`config.mk`:
```
export PLATFORM = ihp-sg13g2
export DESIGN_NAME = wash_ctrl_p
export DESIGN_NICKNAME = d
export VERILOG_FILES = /design/src/rtl/wash_ctrl_p.sv
export SDC_FILE = /design/constraint.sdc
export NUM_CORES = 1
export LEC_CHECK = 0
export BUFFER_PORTS_ARGS = -buffer_cell sg13g2_buf_2
export CAP_MARGIN = 20
export CORE_MARGIN = 20
export CORE_UTILIZATION = 40
export CTS_BUF_LIST = sg13g2_buf_2 sg13g2_buf_4 sg13g2_buf_8
export DETAILED_ROUTE_END_ITERATION = 6
export HOLD_SLACK_MARGIN = 0.03
export SLEW_MARGIN = 20
export SYNTH_ARGS = -nofsm -noshare
export SYNTH_HDL_FRONTEND = slang
export SYNTH_SLANG_ARGS = --single-unit
```
`constraint.sdc`:
```
create_clock -name clk -period 1.5 [get_ports clk]
set_input_delay 0.075 -clock clk [delete_from_list [all_inputs] [get_ports clk]]
set_output_delay 0.075 -clock clk [all_outputs]
set_load 0.02 [all_outputs]
```
`src/rtl/wash_ctrl_p.sv`:
```
// ---------------------------------------------------------------------------
// wash_ctrl_p -- washing-machine program sequencer
//
// Runs a fixed program WASH -> RINSE x RINSE_CNT -> SPIN -> DONE. Each phase
// lasts its configured number of seconds. A second is CLK_DIV enabled clock
// cycles, counted by a prescaler that only advances while a phase is running
// and 'on' is high. The remaining time of the current phase is kept directly
// as three BCD digits. The parameter values are converted to decimal at
// elaboration, so there is no run-time binary-to-BCD logic.
//
// Parameters:
//   CLK_DIV    clk cycles per one-second tick (>= 2)
//   WASH_S     wash duration, seconds (1..999)
//   RINSE_S    duration of each rinse pass, seconds (1..999)
//   RINSE_CNT  number of rinse passes (1..7)
//   SPIN_S     spin duration, seconds (1..999)
//
// Ports:
//   clk        system clock, rising edge
//   rst        synchronous active-high reset, beats every other input
//   on         run enable; low freezes a running program where it is
//   start      single-cycle request: in IDLE or DONE it begins a program,
//              while a program runs it is ignored. It is sampled on its own,
//              with no handshake back, and it does not depend on 'on'.
//   n1/n2/n3   remaining seconds, BCD units / tens / hundreds
//   state      phase code IDLE=0 WASH=1 RINSE=2 SPIN=3 DONE=4 (this is the
//              FSM state register itself)
//   rinse_idx  current rinse pass, 1-based, 0 outside RINSE
//   st_light   phase indicator lamps
//   busy       high in WASH, RINSE and SPIN
//   done       one-cycle pulse on entry to DONE
//
// All outputs come straight from flops.
// ---------------------------------------------------------------------------
module wash_ctrl_p #(
  parameter int CLK_DIV   = 100000000,
  parameter int WASH_S    = 60,
  parameter int RINSE_S   = 30,
  parameter int RINSE_CNT = 2,
  parameter int SPIN_S    = 45
) (
  input  logic       clk,
  input  logic       rst,
  input  logic       on,
  input  logic       start,
  output logic [3:0] n1,
  output logic [3:0] n2,
  output logic [3:0] n3,
  output logic [2:0] state,
  output logic [2:0] rinse_idx,
  output logic [7:0] st_light,
  output logic       busy,
  output logic       done
);

  // -------------------------------------------------------------------------
  // Elaboration-time constants
  // -------------------------------------------------------------------------
  localparam int PW = $clog2(CLK_DIV);
  localparam logic [PW-1:0] PRESC_MAX = PW'(CLK_DIV - 1);

  // Decimal digits of a parameter, packed as {hundreds, tens, units}.
  function automatic logic [11:0] to_bcd(input int v);
    return {4'(v / 100 % 10), 4'(v / 10 % 10), 4'(v % 10)};
  endfunction

  localparam logic [11:0] WASH_BCD   = to_bcd(WASH_S);
  localparam logic [11:0] RINSE_BCD  = to_bcd(RINSE_S);
  localparam logic [11:0] SPIN_BCD   = to_bcd(SPIN_S);
  localparam logic [2:0]  RINSE_LAST = 3'(RINSE_CNT);
  localparam logic [11:0] BCD_ONE    = 12'h001;

  localparam logic [7:0] LIGHT_IDLE  = 8'b0000_0000;
  localparam logic [7:0] LIGHT_WASH  = 8'b0000_1111;
  localparam logic [7:0] LIGHT_RINSE = 8'b0011_1111;
  localparam logic [7:0] LIGHT_SPIN  = 8'b0111_1111;
  localparam logic [7:0] LIGHT_DONE  = 8'b1111_1111;

  typedef enum logic [2:0] {
    S_IDLE  = 3'd0,
    S_WASH  = 3'd1,
    S_RINSE = 3'd2,
    S_SPIN  = 3'd3,
    S_DONE  = 3'd4
  } phase_e;

  // Decrement a three-digit BCD value by one. Callers never pass 000,
  // because a phase is left on the tick that finds 001.
  function automatic logic [11:0] bcd_dec(input logic [11:0] v);
    logic [3:0] d0;
    logic [3:0] d1;
    logic [3:0] d2;
    d0 = v[3:0];
    d1 = v[7:4];
    d2 = v[11:8];
    if (d0 != 4'd0) begin
      d0 = d0 - 4'd1;
    end else begin
      d0 = 4'd9;
      if (d1 != 4'd0) begin
        d1 = d1 - 4'd1;
      end else begin
        d1 = 4'd9;
        d2 = d2 - 4'd1;
      end
    end
    return {d2, d1, d0};
  endfunction

  // -------------------------------------------------------------------------
  // State
  // -------------------------------------------------------------------------
  phase_e          state_q, state_d;
  logic [11:0]     cnt_q, cnt_d;      // remaining seconds, BCD
  logic [2:0]      idx_q, idx_d;      // rinse pass
  logic [PW-1:0]   presc_q, presc_d;
  logic [7:0]      light_q, light_d;
  logic            busy_q, busy_d;
  logic            done_q, done_d;

  logic            running;
  logic            tick;

  assign running = (state_q == S_WASH) || (state_q == S_RINSE) ||
                   (state_q == S_SPIN);
  assign tick    = running && on && (presc_q == PRESC_MAX);

  // -------------------------------------------------------------------------
  // Process 1: state register (also holds the registered outputs)
  // -------------------------------------------------------------------------
  always_ff @(posedge clk) begin
    if (rst) begin
      state_q <= S_IDLE;
      cnt_q   <= 12'h000;
      idx_q   <= 3'd0;
      presc_q <= '0;
      light_q <= LIGHT_IDLE;
      busy_q  <= 1'b0;
      done_q  <= 1'b0;
    end else begin
      state_q <= state_d;
      cnt_q   <= cnt_d;
      idx_q   <= idx_d;
      presc_q <= presc_d;
      light_q <= light_d;
      busy_q  <= busy_d;
      done_q  <= done_d;
    end
  end

  // -------------------------------------------------------------------------
  // Process 2: next-state logic
  // -------------------------------------------------------------------------
  always_comb begin
    state_d = state_q;
    cnt_d   = cnt_q;
    idx_d   = idx_q;
    presc_d = presc_q;

    unique case (state_q)
      S_IDLE, S_DONE: begin
        // 'on' is deliberately not consulted here.
        if (start) begin
          state_d = S_WASH;
          cnt_d   = WASH_BCD;
          idx_d   = 3'd0;
          presc_d = '0;
        end
      end

      S_WASH, S_RINSE, S_SPIN: begin
        // With on=0 nothing moves, so resuming picks up the exact cycle.
        if (on) begin
          if (!tick) begin
            presc_d = presc_q + 1'b1;
          end else if (cnt_q != BCD_ONE) begin
            presc_d = '0;
            cnt_d   = bcd_dec(cnt_q);
          end else begin
            // Last second of the phase has elapsed: the next phase and its
            // duration are loaded on this same edge, so no cycle is lost.
            presc_d = '0;
            unique case (state_q)
              S_WASH: begin
                state_d = S_RINSE;
                idx_d   = 3'd1;
                cnt_d   = RINSE_BCD;
              end
              S_RINSE: begin
                if (idx_q < RINSE_LAST) begin
                  idx_d = idx_q + 3'd1;
                  cnt_d = RINSE_BCD;
                end else begin
                  state_d = S_SPIN;
                  idx_d   = 3'd0;
                  cnt_d   = SPIN_BCD;
                end
              end
              default: begin
                state_d = S_DONE;
                idx_d   = 3'd0;
                cnt_d   = 12'h000;
              end
            endcase
          end
        end
      end

      default: begin
        // Unused encodings recover to a clean IDLE.
        state_d = S_IDLE;
        cnt_d   = 12'h000;
        idx_d   = 3'd0;
        presc_d = '0;
      end
    endcase
  end

  // -------------------------------------------------------------------------
  // Process 3: output logic, computed from the next state so the outputs
  // can be registered alongside the state itself
  // -------------------------------------------------------------------------
  always_comb begin
    light_d = LIGHT_IDLE;
    busy_d  = 1'b0;
    done_d  = 1'b0;
    unique case (state_d)
      S_WASH: begin
        light_d = LIGHT_WASH;
        busy_d  = 1'b1;
      end
      S_RINSE: begin
        light_d = LIGHT_RINSE;
        busy_d  = 1'b1;
      end
      S_SPIN: begin
        light_d = LIGHT_SPIN;
        busy_d  = 1'b1;
      end
      S_DONE: begin
        light_d = LIGHT_DONE;
        // Only the SPIN -> DONE edge pulses; sitting in DONE does not.
        done_d  = (state_q == S_SPIN);
      end
      default: begin
        light_d = LIGHT_IDLE;
      end
    endcase
  end

  // -------------------------------------------------------------------------
  // Output mapping
  // -------------------------------------------------------------------------
  assign state     = state_q;
  assign n1        = cnt_q[3:0];
  assign n2        = cnt_q[7:4];
  assign n3        = cnt_q[11:8];
  assign rinse_idx = idx_q;
  assign st_light  = light_q;
  assign busy      = busy_q;
  assign done      = done_q;

endmodule

```
Yosys cells after proc, flatten, opt, wreduce, memory -nomap -nowiden

Cells that the tools add are included.

Bits in registers: 55
Logic and storage cells: 80

Add/sub/neg operators: 5
Magnitude comparators: 1
Equality and inequality tests: 16
Muxes and demuxes: 32
Bitwise operators: 1
Reductions and logical operators: 16

Operator list:

| cell                                                    | count |
|---|---|
| two-way mux 27 bit                                      | 3 |
| one-hot mux 27 bit (2 select lines)                     | 1 |
| two-way mux 12 bit                                      | 4 |
| one-hot mux 8 bit (4 select lines)                      | 1 |
| two-way mux 3 bit                                       | 10 |
| adder 27 x 1 -> 27 bit (second input constant)          | 1 |
| equality test 27 bit (second input constant)            | 1 |
| one-hot mux 12 bit (2 select lines)                     | 1 |
| one-hot mux 3 bit (2 select lines)                      | 4 |
| two-way mux 4 bit                                       | 5 |
| one-hot mux 7 bit (2 select lines)                      | 1 |
| equality test 3 x 2 -> 1 bit (second input constant)    | 4 |
| inequality test 12 x 1 -> 1 bit (second input constant) | 1 |
| subtractor 4 x 1 -> 4 bit (second input constant)       | 3 |
| inequality test 2 bit (second input constant)           | 4 |
| AND reduction 4 bit                                     | 2 |
| nonzero test 4 bit                                      | 2 |
| two-way mux 7 bit                                       | 1 |
| equality test 3 x 1 -> 1 bit (second input constant)    | 2 |
| equality test 3 bit (second input constant)             | 2 |
| inequality test 3 bit (second input constant)           | 2 |
| OR reduction 3 bit                                      | 2 |
| AND reduction 5 bit                                     | 1 |
| OR reduction 2 bit                                      | 2 |
| other kinds (9)                                         | 11 |

Logic depth before layout (Yosys ltp)

Gate-level depths: netlist of the first run.

Depth in word-level cells: 11
Gate-level depth with buffers: 8
Depth with buffers taken out: 6

Worst setup path after synthesis of the first run

No wires, ideal clock.

Path type: register -> register
Start point: reg presc_q[1]
End point: reg done_q (netlist: done)
Arrival: 1,221 ps
Setup slack: 158 ps
Stages on the path, launching flop included: 9
Path buffers: 2
Cells stage by stage: dfrbpq_1 -> nand4_1 -> nor4_1 -> nand4_1 -> buf_4 -> buf_4 -> o21ai_1 -> nand2_2 -> nor2_2

Longest elaborated chain between the ends: 8

RTL lines:

| item                               | line | source |
|---|---|---|
| from (decl)                        | 116  | `logic [PW-1:0] presc_q, presc_d;` |
| from (signal assigned)             | 144  | `presc_q <= presc_d;` |
| equality test 27 bit               | 126  | `assign tick = running && on && (presc_q == PRESC_MAX);` |
| logical AND 1 bit                  | 126  |  |
| two-way mux 3 bit                  | 174  | `if (!tick) begin` |
| two-way mux 3 bit                  | 173  | `if (on) begin` |
| one-hot mux 3 bit (2 select lines) | 160  | `unique case (state_q)` |
| equality test 3 bit                | 227  | `unique case (state_d)` |
| NOT 1 bit (no line)                | n/a  |  |
| OR reduction 2 bit (no line)       | n/a  |  |
| to (signal assigned)               | 147  | `done_q <= done_d;` |
| to (decl)                          | 119  | `logic done_q, done_d;` |

No other way between the ends.
A chain may end at the register's enable or synchronous reset.

Final worst setup path of the first run

Start point: reg presc_q[3]
End point: reg idx_q[1] (netlist: rinse_idx[1])

Longest elaborated chain between the ends: 4

RTL lines:

| item                            | line | source |
|---|---|---|
| equality test 27 bit            | 126  |  |
| logical AND 1 bit               | 126  |  |
| inequality test 2 bit (no line) | n/a  |  |
| AND reduction 4 bit (no line)   | n/a  |  |
| to (signal assigned)            | 143  | `idx_q <= idx_d;` |
| to (decl)                       | 115  | `logic [2:0] idx_q, idx_d;` |

No other way between the ends.

==> run_results.csv, run 1 <==
group,metric,value,unit
final_layout,finalInstanceArea,0.00606,mm^2
critical_path,critPathRequiredTime,1.62,ns
sta,clock_skew,0.0115,ns
floorplanning,nWellTaps,0,
floorplanning,initial_core_util,41.4,%
synthesis,synthCells,329,
final_layout,num-nets-final,444,
synthesis,ys_types,32,
clock_network,cts_tree,"done",
routing,drt_pass1_iterations,4,
sta,slew_violations,0,
sta,timing.final.crit_period,1.42,ns
critical_path,cp_top_family,"simple AND/OR/NAND/NOR gates",
grt,grt_max_degree,9,
critical_path,endpoint_kind,"register",
floorplanning,row_count,29,
placed_design,port_buffers,30,
clock_network,clock_latency,0.24,ns
power_and_ir_drop,internal_power,2110,uW
placed_design,routabilityCongestion,0.508,
power_and_ir_drop,ir_worst_vdd,0.00329,V
clock_network,hold_buffers,0,
grt,gr-total-overflow,0,
routing,vias,2517,
routing,wl_per_cell,20.6,um
placed_design,dp.final_hpwl,7210,um
clock_network,clk_path_buf_depth,2,
power_and_ir_drop,seqPwrFrac,71.9,%
synthesis,synth_seq_cells,50,
sta,post-route-period-util,94.8,%
power_and_ir_drop,p_sw_share,17.0,%
hold_path,min_path_type,"in -> reg",
sta,setup_tns,0,ns
synthesis,synth-main-ff-cell,"dfrbpq_1",
grt,grt_antenna_before_repair,0,
routing,vias_per_cell,5.67,
power_and_ir_drop,p_comb_share,7.0,%
routing,drc_errors,0,
clock_network,cts.clk_slew.worst_paths,0.05,ns
clock_network,cts_made_buffers,9,
final_layout,drive_gt1_share,12.4,%
run_status,status,"finished clean",
grt,grt_util_all_layers,5.34,%
synthesis,synth_warnings,1,
critical_path,arrival,1.54,ns
floorplanning,fp.coreArea,0.0123,mm^2
floorplanning,die_area,0.0234,mm^2
sta,setup_violations,0,
critical_path,cpPeakStageDelay,0.21,ns
run,cap_violations,0,
synthesis,syn_area,0.00509,mm^2
placed_design,placed_area,0.00584,mm^2
sta,fmax,704,MHz
synthesis,yosysSeqAreaShare,48.1,%
power_and_ir_drop,clkPwrFrac,21.1,%
routing,drt_iter0_markers,117,
clock_network,cts_sinks,50,
sta,hold_viol_final,0,
synthesis,postSynthAreaPerCell,15.5,um^2
final_layout,instances_no_fill,444,
sta,worst_slew_pin_slew,0.305,ns
power_and_ir_drop,p_switching,431,uW
final_layout,diodes,0,
sta,drv_fanout,0,
clock_network,root_buffer,"buf_4",
critical_path,cpMostUsedCell,"nand4_1",
floorplanning,die_w,153,um
critical_path,startpoint_type,"register",
grt,grt_pass1_wl,14700,um
critical_path,crit_buf_inv,3,
sta,slew_headroom,87.9,%
routing,antenna_left,0,
power_and_ir_drop,leakage,0.405,uW
floorplanning,ios,32,
final_layout,syn2layout_area_growth,19.0,%
critical_path,cp_cell_sequence,"nand4_1, buf_2, nor4_2, nand4_1, buf_4, buf_1, nand2_1, o21ai_1, mux2_1",
clock_network,htree_levels,3,
placed_design,dp.cells,425,
critical_path,path_class,"reg -> reg",
floorplanning,dieHeight,153,um
critical_path,slowest_stage,"dfrbpq_1",
routing,postRouteWirelength,9160,um
power_and_ir_drop,power.density,419,mW/mm^2
critical_path,cp_max_fo,6,
grt,grt_pass1_vias,2481,
final_layout,n_fill_cell,759,
[worst paths after layout]
check	endpoint	slack, ns	cells past startpoint	from
max reg2reg	rinse_idx[1]$_SDFFE_PP0P_	0.08	9	presc_q[3]$_SDFFE_PP0P_
max	rinse_idx[1]$_SDFFE_PP0P_	0.08	9	presc_q[3]$_SDFFE_PP0P_
min reg2reg	presc_q[26]$_SDFFE_PP0P_	0.34	2	presc_q[26]$_SDFFE_PP0P_
min	cnt_q[4]$_SDFFE_PP0P_	0.03	2	rst
[cell type report]
type,count,area (um^2),share of cell area [%]
clock inverter,6,32.7,0.539
tie,51,370,6.10
timing repair buffer,69,570,9.40
multi-input combinational,246,2440,40.2
inverter,13,70.8,1.17
clock buffer,9,131,2.15
sequential,50,2450,40.5
[synthesized netlist by cell type (8+ instances only)]
| library cell | instances | area share (%) |
|---|---|---|
| xnor2_1 | 9 | 2.6 |
| nor2_1 | 36 | 5.1 |
| nand2b_1 | 8 | 1.4 |
| and2_1 | 9 | 1.6 |
| nor3_1 | 17 | 3.0 |
| dfrbpq_1 | 50 | 48 |
| nand2_1 | 32 | 4.6 |
| xor2_1 | 15 | 4.3 |
| a21oi_1 | 17 | 3.0 |
| nand3_1 | 17 | 3.0 |
| nand4_1 | 9 | 1.9 |
| inv_1 | 13 | 1.4 |
| buf_1 | 14 | 2.0 |
| o21ai_1 | 23 | 4.1 |
| nor2b_1 | 11 | 2.0 |
[power by group through the flow]
stage	Clock (uW)	Combinational [uW]	Sequential, uW
detailed placement	0	177	1850
CTS	562	178	1820
global route	614	199	1820
global placement	0	177	1850
floorplan	0	109	1860
finish	537	178	1830
[worst register-to-register path, delay by kind of cell (launching register included)]
family                 cells  stage delay (ns)
AND/OR/NAND/NOR            4             0.47
buffers and inverters      3             0.35
flip-flops                 1             0.21
multiplexers               1             0.16
AO/OA/AOI/OAI              1             0.12
[cells in the final DEF, fill, tap and decap left out, types with 19 or more instances in the layout]
cell type  instances
o21ai_1           23
tiehi             50
buf_2             34
nor2_1            36
dfrbpq_1          48
inv_1             19
nand2_1           32
buf_1             34
[kinds of logic (layout without fill, tap and decap cells)]
group	Yosys count	after routing	synth area share, %
muxes	2	2	0.712
xor gates and xnor gates	24	24	6.84
buffers and inverters	31	97	4.31
and+or+nand+nor	168	168	29.7
DFF	50	50	48.1
AOI/OAI and AO/OA	52	52	10.1
other	2	51	0.285
[state kept, by name (all words and copies together) (netlist names)]
signal,count
state,3
done,1
cnt_q,12
presc_q,27
rinse_idx,2
st_light,4
busy,1
[routing by layer]
metal	GRT usage, %	wire, um	share of wire (%)
Metal2	13.0	4670	51
Metal3	8.83	4330	47
Metal4	0	157	1.7
Metal5	0	0	0
[metrics by stage]
step / utilization [%] / setup WS, ns / hold slack (ns) / power [uW]
after floorplan: - / 0.158 / 0.220 / 1970
after global placement: 47.4 / 0.0326 / 0.283 / 2030
after detailed placement: 47.4 / 0.0141 / 0.286 / 2030
after CTS: 48.8 / 0.0335 / 0.0340 / 2560
after global routing: 49.2 / -0.00600 / 0.0318 / 2640
final: 49.2 / 0.0785 / 0.0342 / 2540
[repair_timing]
action,CTS,global route
setup buffers,0,4
resized for setup,1,6
pin swaps,0,6
setup endpoints to repair,1,32
No activity file was read; power rests on OpenSTA's default activity.
==> inputs of run 2 (changes only) <==
==> constraint.sdc (replaced) <==
create_clock -name clk -period 1.5 [get_ports clk]
set_input_delay 0.3 -clock clk [delete_from_list [all_inputs] [get_ports clk]]
set_output_delay 0.3 -clock clk [all_outputs]
set_load 0.02 [all_outputs]
==> run_results.csv, run 2 (same netlist as run 1, synthesis figures left out) <==
group,metric,value,unit
run_status,status,"finished clean",
run,cap_violations,0,
sta,timing.final.crit_period,1.40,ns
clock_network,cts.clk_slew.worst_paths,0.05,ns
grt,grt_pass1_vias,2492,
final_layout,post-route-util,49.9,%
critical_path,cpPeakStageDelay,0.20,ns
routing,wl_metal3,4280,um
floorplanning,dieHeight,153,um
placed_design,dp.final_hpwl,7190,um
placed_design,routabilityCongestion,0.505,
sta,setup_slack,0.102,ns
final_layout,syn2layout_area_growth,20.6,%
final_layout,final_cell_mix,"50 x tiehi, 46 x buf_1, 43 x dfrbpq_1",
grt,grt_pass1_wl,14700,um
final_layout,n_fill_cell,747,
clock_network,cts_made_buffers,9,
routing,wl_per_cell,20.0,um
clock_network,htree_levels,3,
final_layout,diodes,0,
final_layout,multi_input_area,0.00244,mm^2
placed_design,placed_area,0.00584,mm^2
critical_path,cp_cell_sequence,"nand4_1, nor4_2, nand4_1, buf_2, buf_1, buf_1, a22oi_1, nor3_1, a21o_1",
grt,grt_max_degree,9,
routing,antenna_left,0,
clock_network,hold_buffers,0,
critical_path,crit_buf_inv,3,
floorplanning,die_area,0.0234,mm^2
critical_path,arrival,1.53,ns
routing,drt_iter0_markers,104,
floorplanning,fp.coreArea,0.0123,mm^2
routing,drt_pass1_iterations,4,
grt,grt_util_all_layers,5.49,%
sta,clock_skew,0.00407,ns
floorplanning,initial_core_util,41.4,%
clock_network,cts_tree,"done",
final_layout,drive_gt1_share,12.8,%
grt,grt_antenna_before_repair,0,
sta,drv_fanout,0,
sta,setup_violations,0,
routing,drc_errors,0,
power_and_ir_drop,ir_worst_vdd,0.00421,V
sta,worst_slew_pin_slew,0.284,ns
power_and_ir_drop,power.density,413,mW/mm^2
critical_path,startpoint_type,"register",
routing,vias,2448,
critical_path,path_class,"reg -> reg",
critical_path,cp_max_fo,5,
clock_network,clock_latency,0.24,ns
routing,metal2_length,4640,um
grt,gr-total-overflow,0,
sta,rsz0062_at_grt,"yes",
floorplanning,die_w,153,um
final_layout,regMostFlops,"presc_q",
floorplanning,row_count,29,
sta,hold_viol_final,0,
critical_path,critPathRequiredTime,1.63,ns
placed_design,dp.cells,427,
placed_design,port_buffers,30,
routing,wl_metal4,183,um
power_and_ir_drop,leakage,0.404,uW
final_layout,largest_reg_flops,27,
sta,slew_violations,0,
final_layout,final_common_cell,"tiehi",
clock_network,cts_sinks,50,
critical_path,endpoint_kind,"register",
routing,vias_per_cell,5.39,
critical_path,slowest_stage,"dfrbpq_2",
floorplanning,ios,32,
clock_network,root_buffer,"buf_4",
sta,post-route-period-util,93.2,%
final_layout,instances_no_fill,454,
routing,postRouteWirelength,9100,um
power_and_ir_drop,finalPower,2540,uW
critical_path,cp_top_family,"simple AND/OR/NAND/NOR gates",
sta,slew_headroom,88.7,%
clock_network,clk_path_buf_depth,2,
final_layout,final-seq-area,0.00246,mm^2
hold_path,min_path_type,"in -> reg",
placed_design,pre_cts_slack,0.0259,ns
floorplanning,nWellTaps,0,
sta,fmax,715,MHz
final_layout,finalInstanceArea,0.00615,mm^2
final_layout,num-nets-final,454,
-- run 2: report_power, final --
group | internal [uW] | switching [uW]
clock | 233 | 299
sequential | 1820 | 10.2
combinational | 63.3 | 117
-- run 2: layout make-up --
cell class	instances	share of cell area [%]
Timing Repair Buffer	79	10.4
Inverter	13	1.15
Multi-Input combinational cell	246	39.7
Sequential cell	50	40.1
Clock buffer	9	2.13
Clock inverter	6	0.531
Tie cell	51	6.02
-- run 2: repair_timing --
item / 4_1_cts / 5_1_grt
resized for setup: 1 / 11
pin swaps: 0 / 10
setup endpoints to repair: 1 / 28
setup buffers: 0 / 13
-- run 2: routing by layer --
layer / vias up / part of all wire, % / track usage (%)
Metal2: 1045 / 51 / 13.5
Metal3: 43 / 47 / 8.97
Metal4: 0 / 2.0 / 0
Metal1: 1360 / - / -
Metal5: - / 0 / 0
-- run 2: worst register-to-register path, stage by stage (launching register included) --
cell	delay, ns
dfrbpq_2	0.20
nand4_1	0.16
nor4_2	0.16
nand4_1	0.18
buf_2	0.13
buf_1	0.10
buf_1	0.09
a22oi_1	0.09
nor3_1	0.06
a21o_1	0.11
-- run 2: stage by stage --
stage / TNS, ns / hold WS [ns]
5_1_grt: -0.0900 / 0.311
6_report: 0 / 0.320
4_1_cts: 0 / 0.313
3_5_place_dp: 0 / 0.313
3_3_place_gp: 0 / 0.311
2_1_floorplan: 0 / 0.283
-- run 2: worst paths after layout --
path	to	from	slack, ns	depth (start not counted)
worst max register to register	cnt_q[9]$_SDFFE_PP0P_	presc_q[4]$_SDFFE_PP0P_	0.10	9
worst max-delay path	cnt_q[9]$_SDFFE_PP0P_	presc_q[4]$_SDFFE_PP0P_	0.10	9
worst min register to register	presc_q[16]$_SDFFE_PP0P_	presc_q[16]$_SDFFE_PP0P_	0.33	2
worst min-delay path	busy$_SDFF_PP0_	start	0.32	3
==> inputs of run 3 (changes only) <==
==> constraint.sdc (replaced) <==
create_clock -name clk -period 1.7 [get_ports clk]
set_input_delay 0.34 -clock clk [delete_from_list [all_inputs] [get_ports clk]]
set_output_delay 0.34 -clock clk [all_outputs]
set_load 0.02 [all_outputs]
==> run_results.csv, run 3 (same netlist as run 1, synthesis figures left out) <==
group,metric,value,unit
run_status,status,"finished clean",
power_and_ir_drop,power.density,376,mW/mm^2
clock_network,cts_sinks,50,
final_layout,drive_gt1_share,11.4,%
final_layout,diodes,0,
critical_path,endpoint_kind,"register",
clock_network,hold_buffers,0,
placed_design,port_buffers,30,
floorplanning,die_w,153,um
hold_path,min_path_type,"reg -> reg",
critical_path,slowest_stage,"dfrbpq_1",
final_layout,instances_no_fill,429,
critical_path,cp_top_family,"simple AND/OR/NAND/NOR gates",
power_and_ir_drop,ir_worst_vdd,0.00340,V
routing,drc_errors,0,
sta,slew_headroom,86.6,%
routing,vias,2420,
sta,fmax,638,MHz
critical_path,arrival,1.69,ns
floorplanning,row_count,29,
critical_path,cp_max_fo,7,
grt,gr-total-overflow,0,
clock_network,cts_tree,"done",
sta,rsz0062_at_grt,"no",
final_layout,largest_reg_flops,27,
sta,drv_fanout,0,
sta,worst_slew_pin_slew,0.336,ns
critical_path,cp_cell_sequence,"nand4_1, buf_2, nor4_1, nand4_1, buf_2, buf_2, nor2_2, nand4_1, nand2b_1",
routing,vias_per_cell,5.64,
placed_design,dp.final_hpwl,7130,um
power_and_ir_drop,finalPower,2230,uW
sta,post-route-period-util,92.2,%
sta,clock_skew,0.00543,ns
critical_path,critPathRequiredTime,1.82,ns
floorplanning,ios,32,
floorplanning,dieHeight,153,um
final_layout,final_cell_mix,"50 x dfrbpq_1, 50 x tiehi, 36 x nor2_1",
placed_design,routabilityCongestion,0.509,
power_and_ir_drop,leakage,0.413,uW
clock_network,cts_made_buffers,9,
routing,antenna_left,0,
final_layout,regMostFlops,"presc_q",
critical_path,crit_buf_inv,3,
grt,grt_pass1_vias,2424,
floorplanning,die_area,0.0234,mm^2
sta,timing.final.crit_period,1.57,ns
placed_design,pre_cts_slack,0.146,ns
routing,postRouteWirelength,9000,um
clock_network,htree_levels,3,
critical_path,path_class,"reg -> reg",
clock_network,clock_latency,0.24,ns
sta,setup_tns,0,ns
floorplanning,nWellTaps,0,
sta,slew_violations,0,
grt,grt_antenna_before_repair,0,
routing,wl_per_cell,21.0,um
final_layout,n_fill_cell,761,
grt,grt_pass1_wl,14400,um
clock_network,cts.clk_slew.worst_paths,0.05,ns
sta,setup_slack,0.132,ns
grt,grt_max_degree,9,
final_layout,post-route-util,48.2,%
final_layout,num-nets-final,429,
floorplanning,fp.coreArea,0.0123,mm^2
grt,grt_util_all_layers,5.31,%
clock_network,clk_path_buf_depth,2,
clock_network,root_buffer,"buf_4",
sta,hold_viol_final,0,
routing,drt_iter0_markers,123,
final_layout,syn2layout_area_growth,16.5,%
critical_path,startpoint_type,"register",
routing,drt_pass1_iterations,4,
placed_design,dp.cells,412,
floorplanning,initial_core_util,41.4,%
run,cap_violations,0,
critical_path,cpPeakStageDelay,0.24,ns
sta,setup_violations,0,
-- run 3: worst paths after layout --
check                                                 to                     start  slack (ns)  cells past startpoint
worst max-delay path                 state[1]$_SDFF_PP0_   presc_q[0]$_SDFFE_PP0P_        0.13                      9
worst min-delay path            presc_q[16]$_SDFFE_PP0P_  presc_q[16]$_SDFFE_PP0P_        0.32                      2
worst max register to register       state[1]$_SDFF_PP0_   presc_q[0]$_SDFFE_PP0P_        0.13                      9
worst min register to register  presc_q[16]$_SDFFE_PP0P_  presc_q[16]$_SDFFE_PP0P_        0.32                      2
-- run 3: worst min-delay path, cell delays in order, from the launching register on --
cell      delay (ns)
dfrbpq_1        0.19
nand2_1         0.04
a21oi_1         0.05
-- run 3: power breakdown --
| part | total, uW | switching [uW] | internal (uW) |
|---|---|---|---|
| sequential | 1610 | 11.3 | 1600 |
| clock | 465 | 259 | 206 |
| combinational | 153 | 101 | 52.2 |
-- run 3: area by class of cell --
type / count / area (um^2) / area share, %
inverter: 13 / 70.8 / 1.19
tie: 51 / 370 / 6.24
timing repair buffer: 54 / 468 / 7.89
sequential: 50 / 2450 / 41.3
multi-input combinational: 246 / 2410 / 40.6
clock inverter: 6 / 32.7 / 0.550
clock buffer: 9 / 131 / 2.20
-- run 3: per-stage QoR --
stage          area [um^2]  hold WS (ns)
6_report              5930         0.318
5_1_grt               5930         0.334
4_1_cts               5900         0.321
3_5_place_dp          5740         0.307
3_3_place_gp          5740         0.305
2_1_floorplan         5450         0.283
-- run 3: per-layer routing --
metal	vias to the layer above	routed length, um	GRT usage [%]
Metal2	1068	4590	13.1
Metal3	49	4190	8.65
Metal1	1303	-	-
Metal5	-	0	0
Metal4	0	217	0
-- run 3: repair_timing --
item | 4_1_cts | 5_1_grt
setup buffers | 0 | 2
endpoints found under the setup margin | 0 | 11
resized for setup | 0 | 0
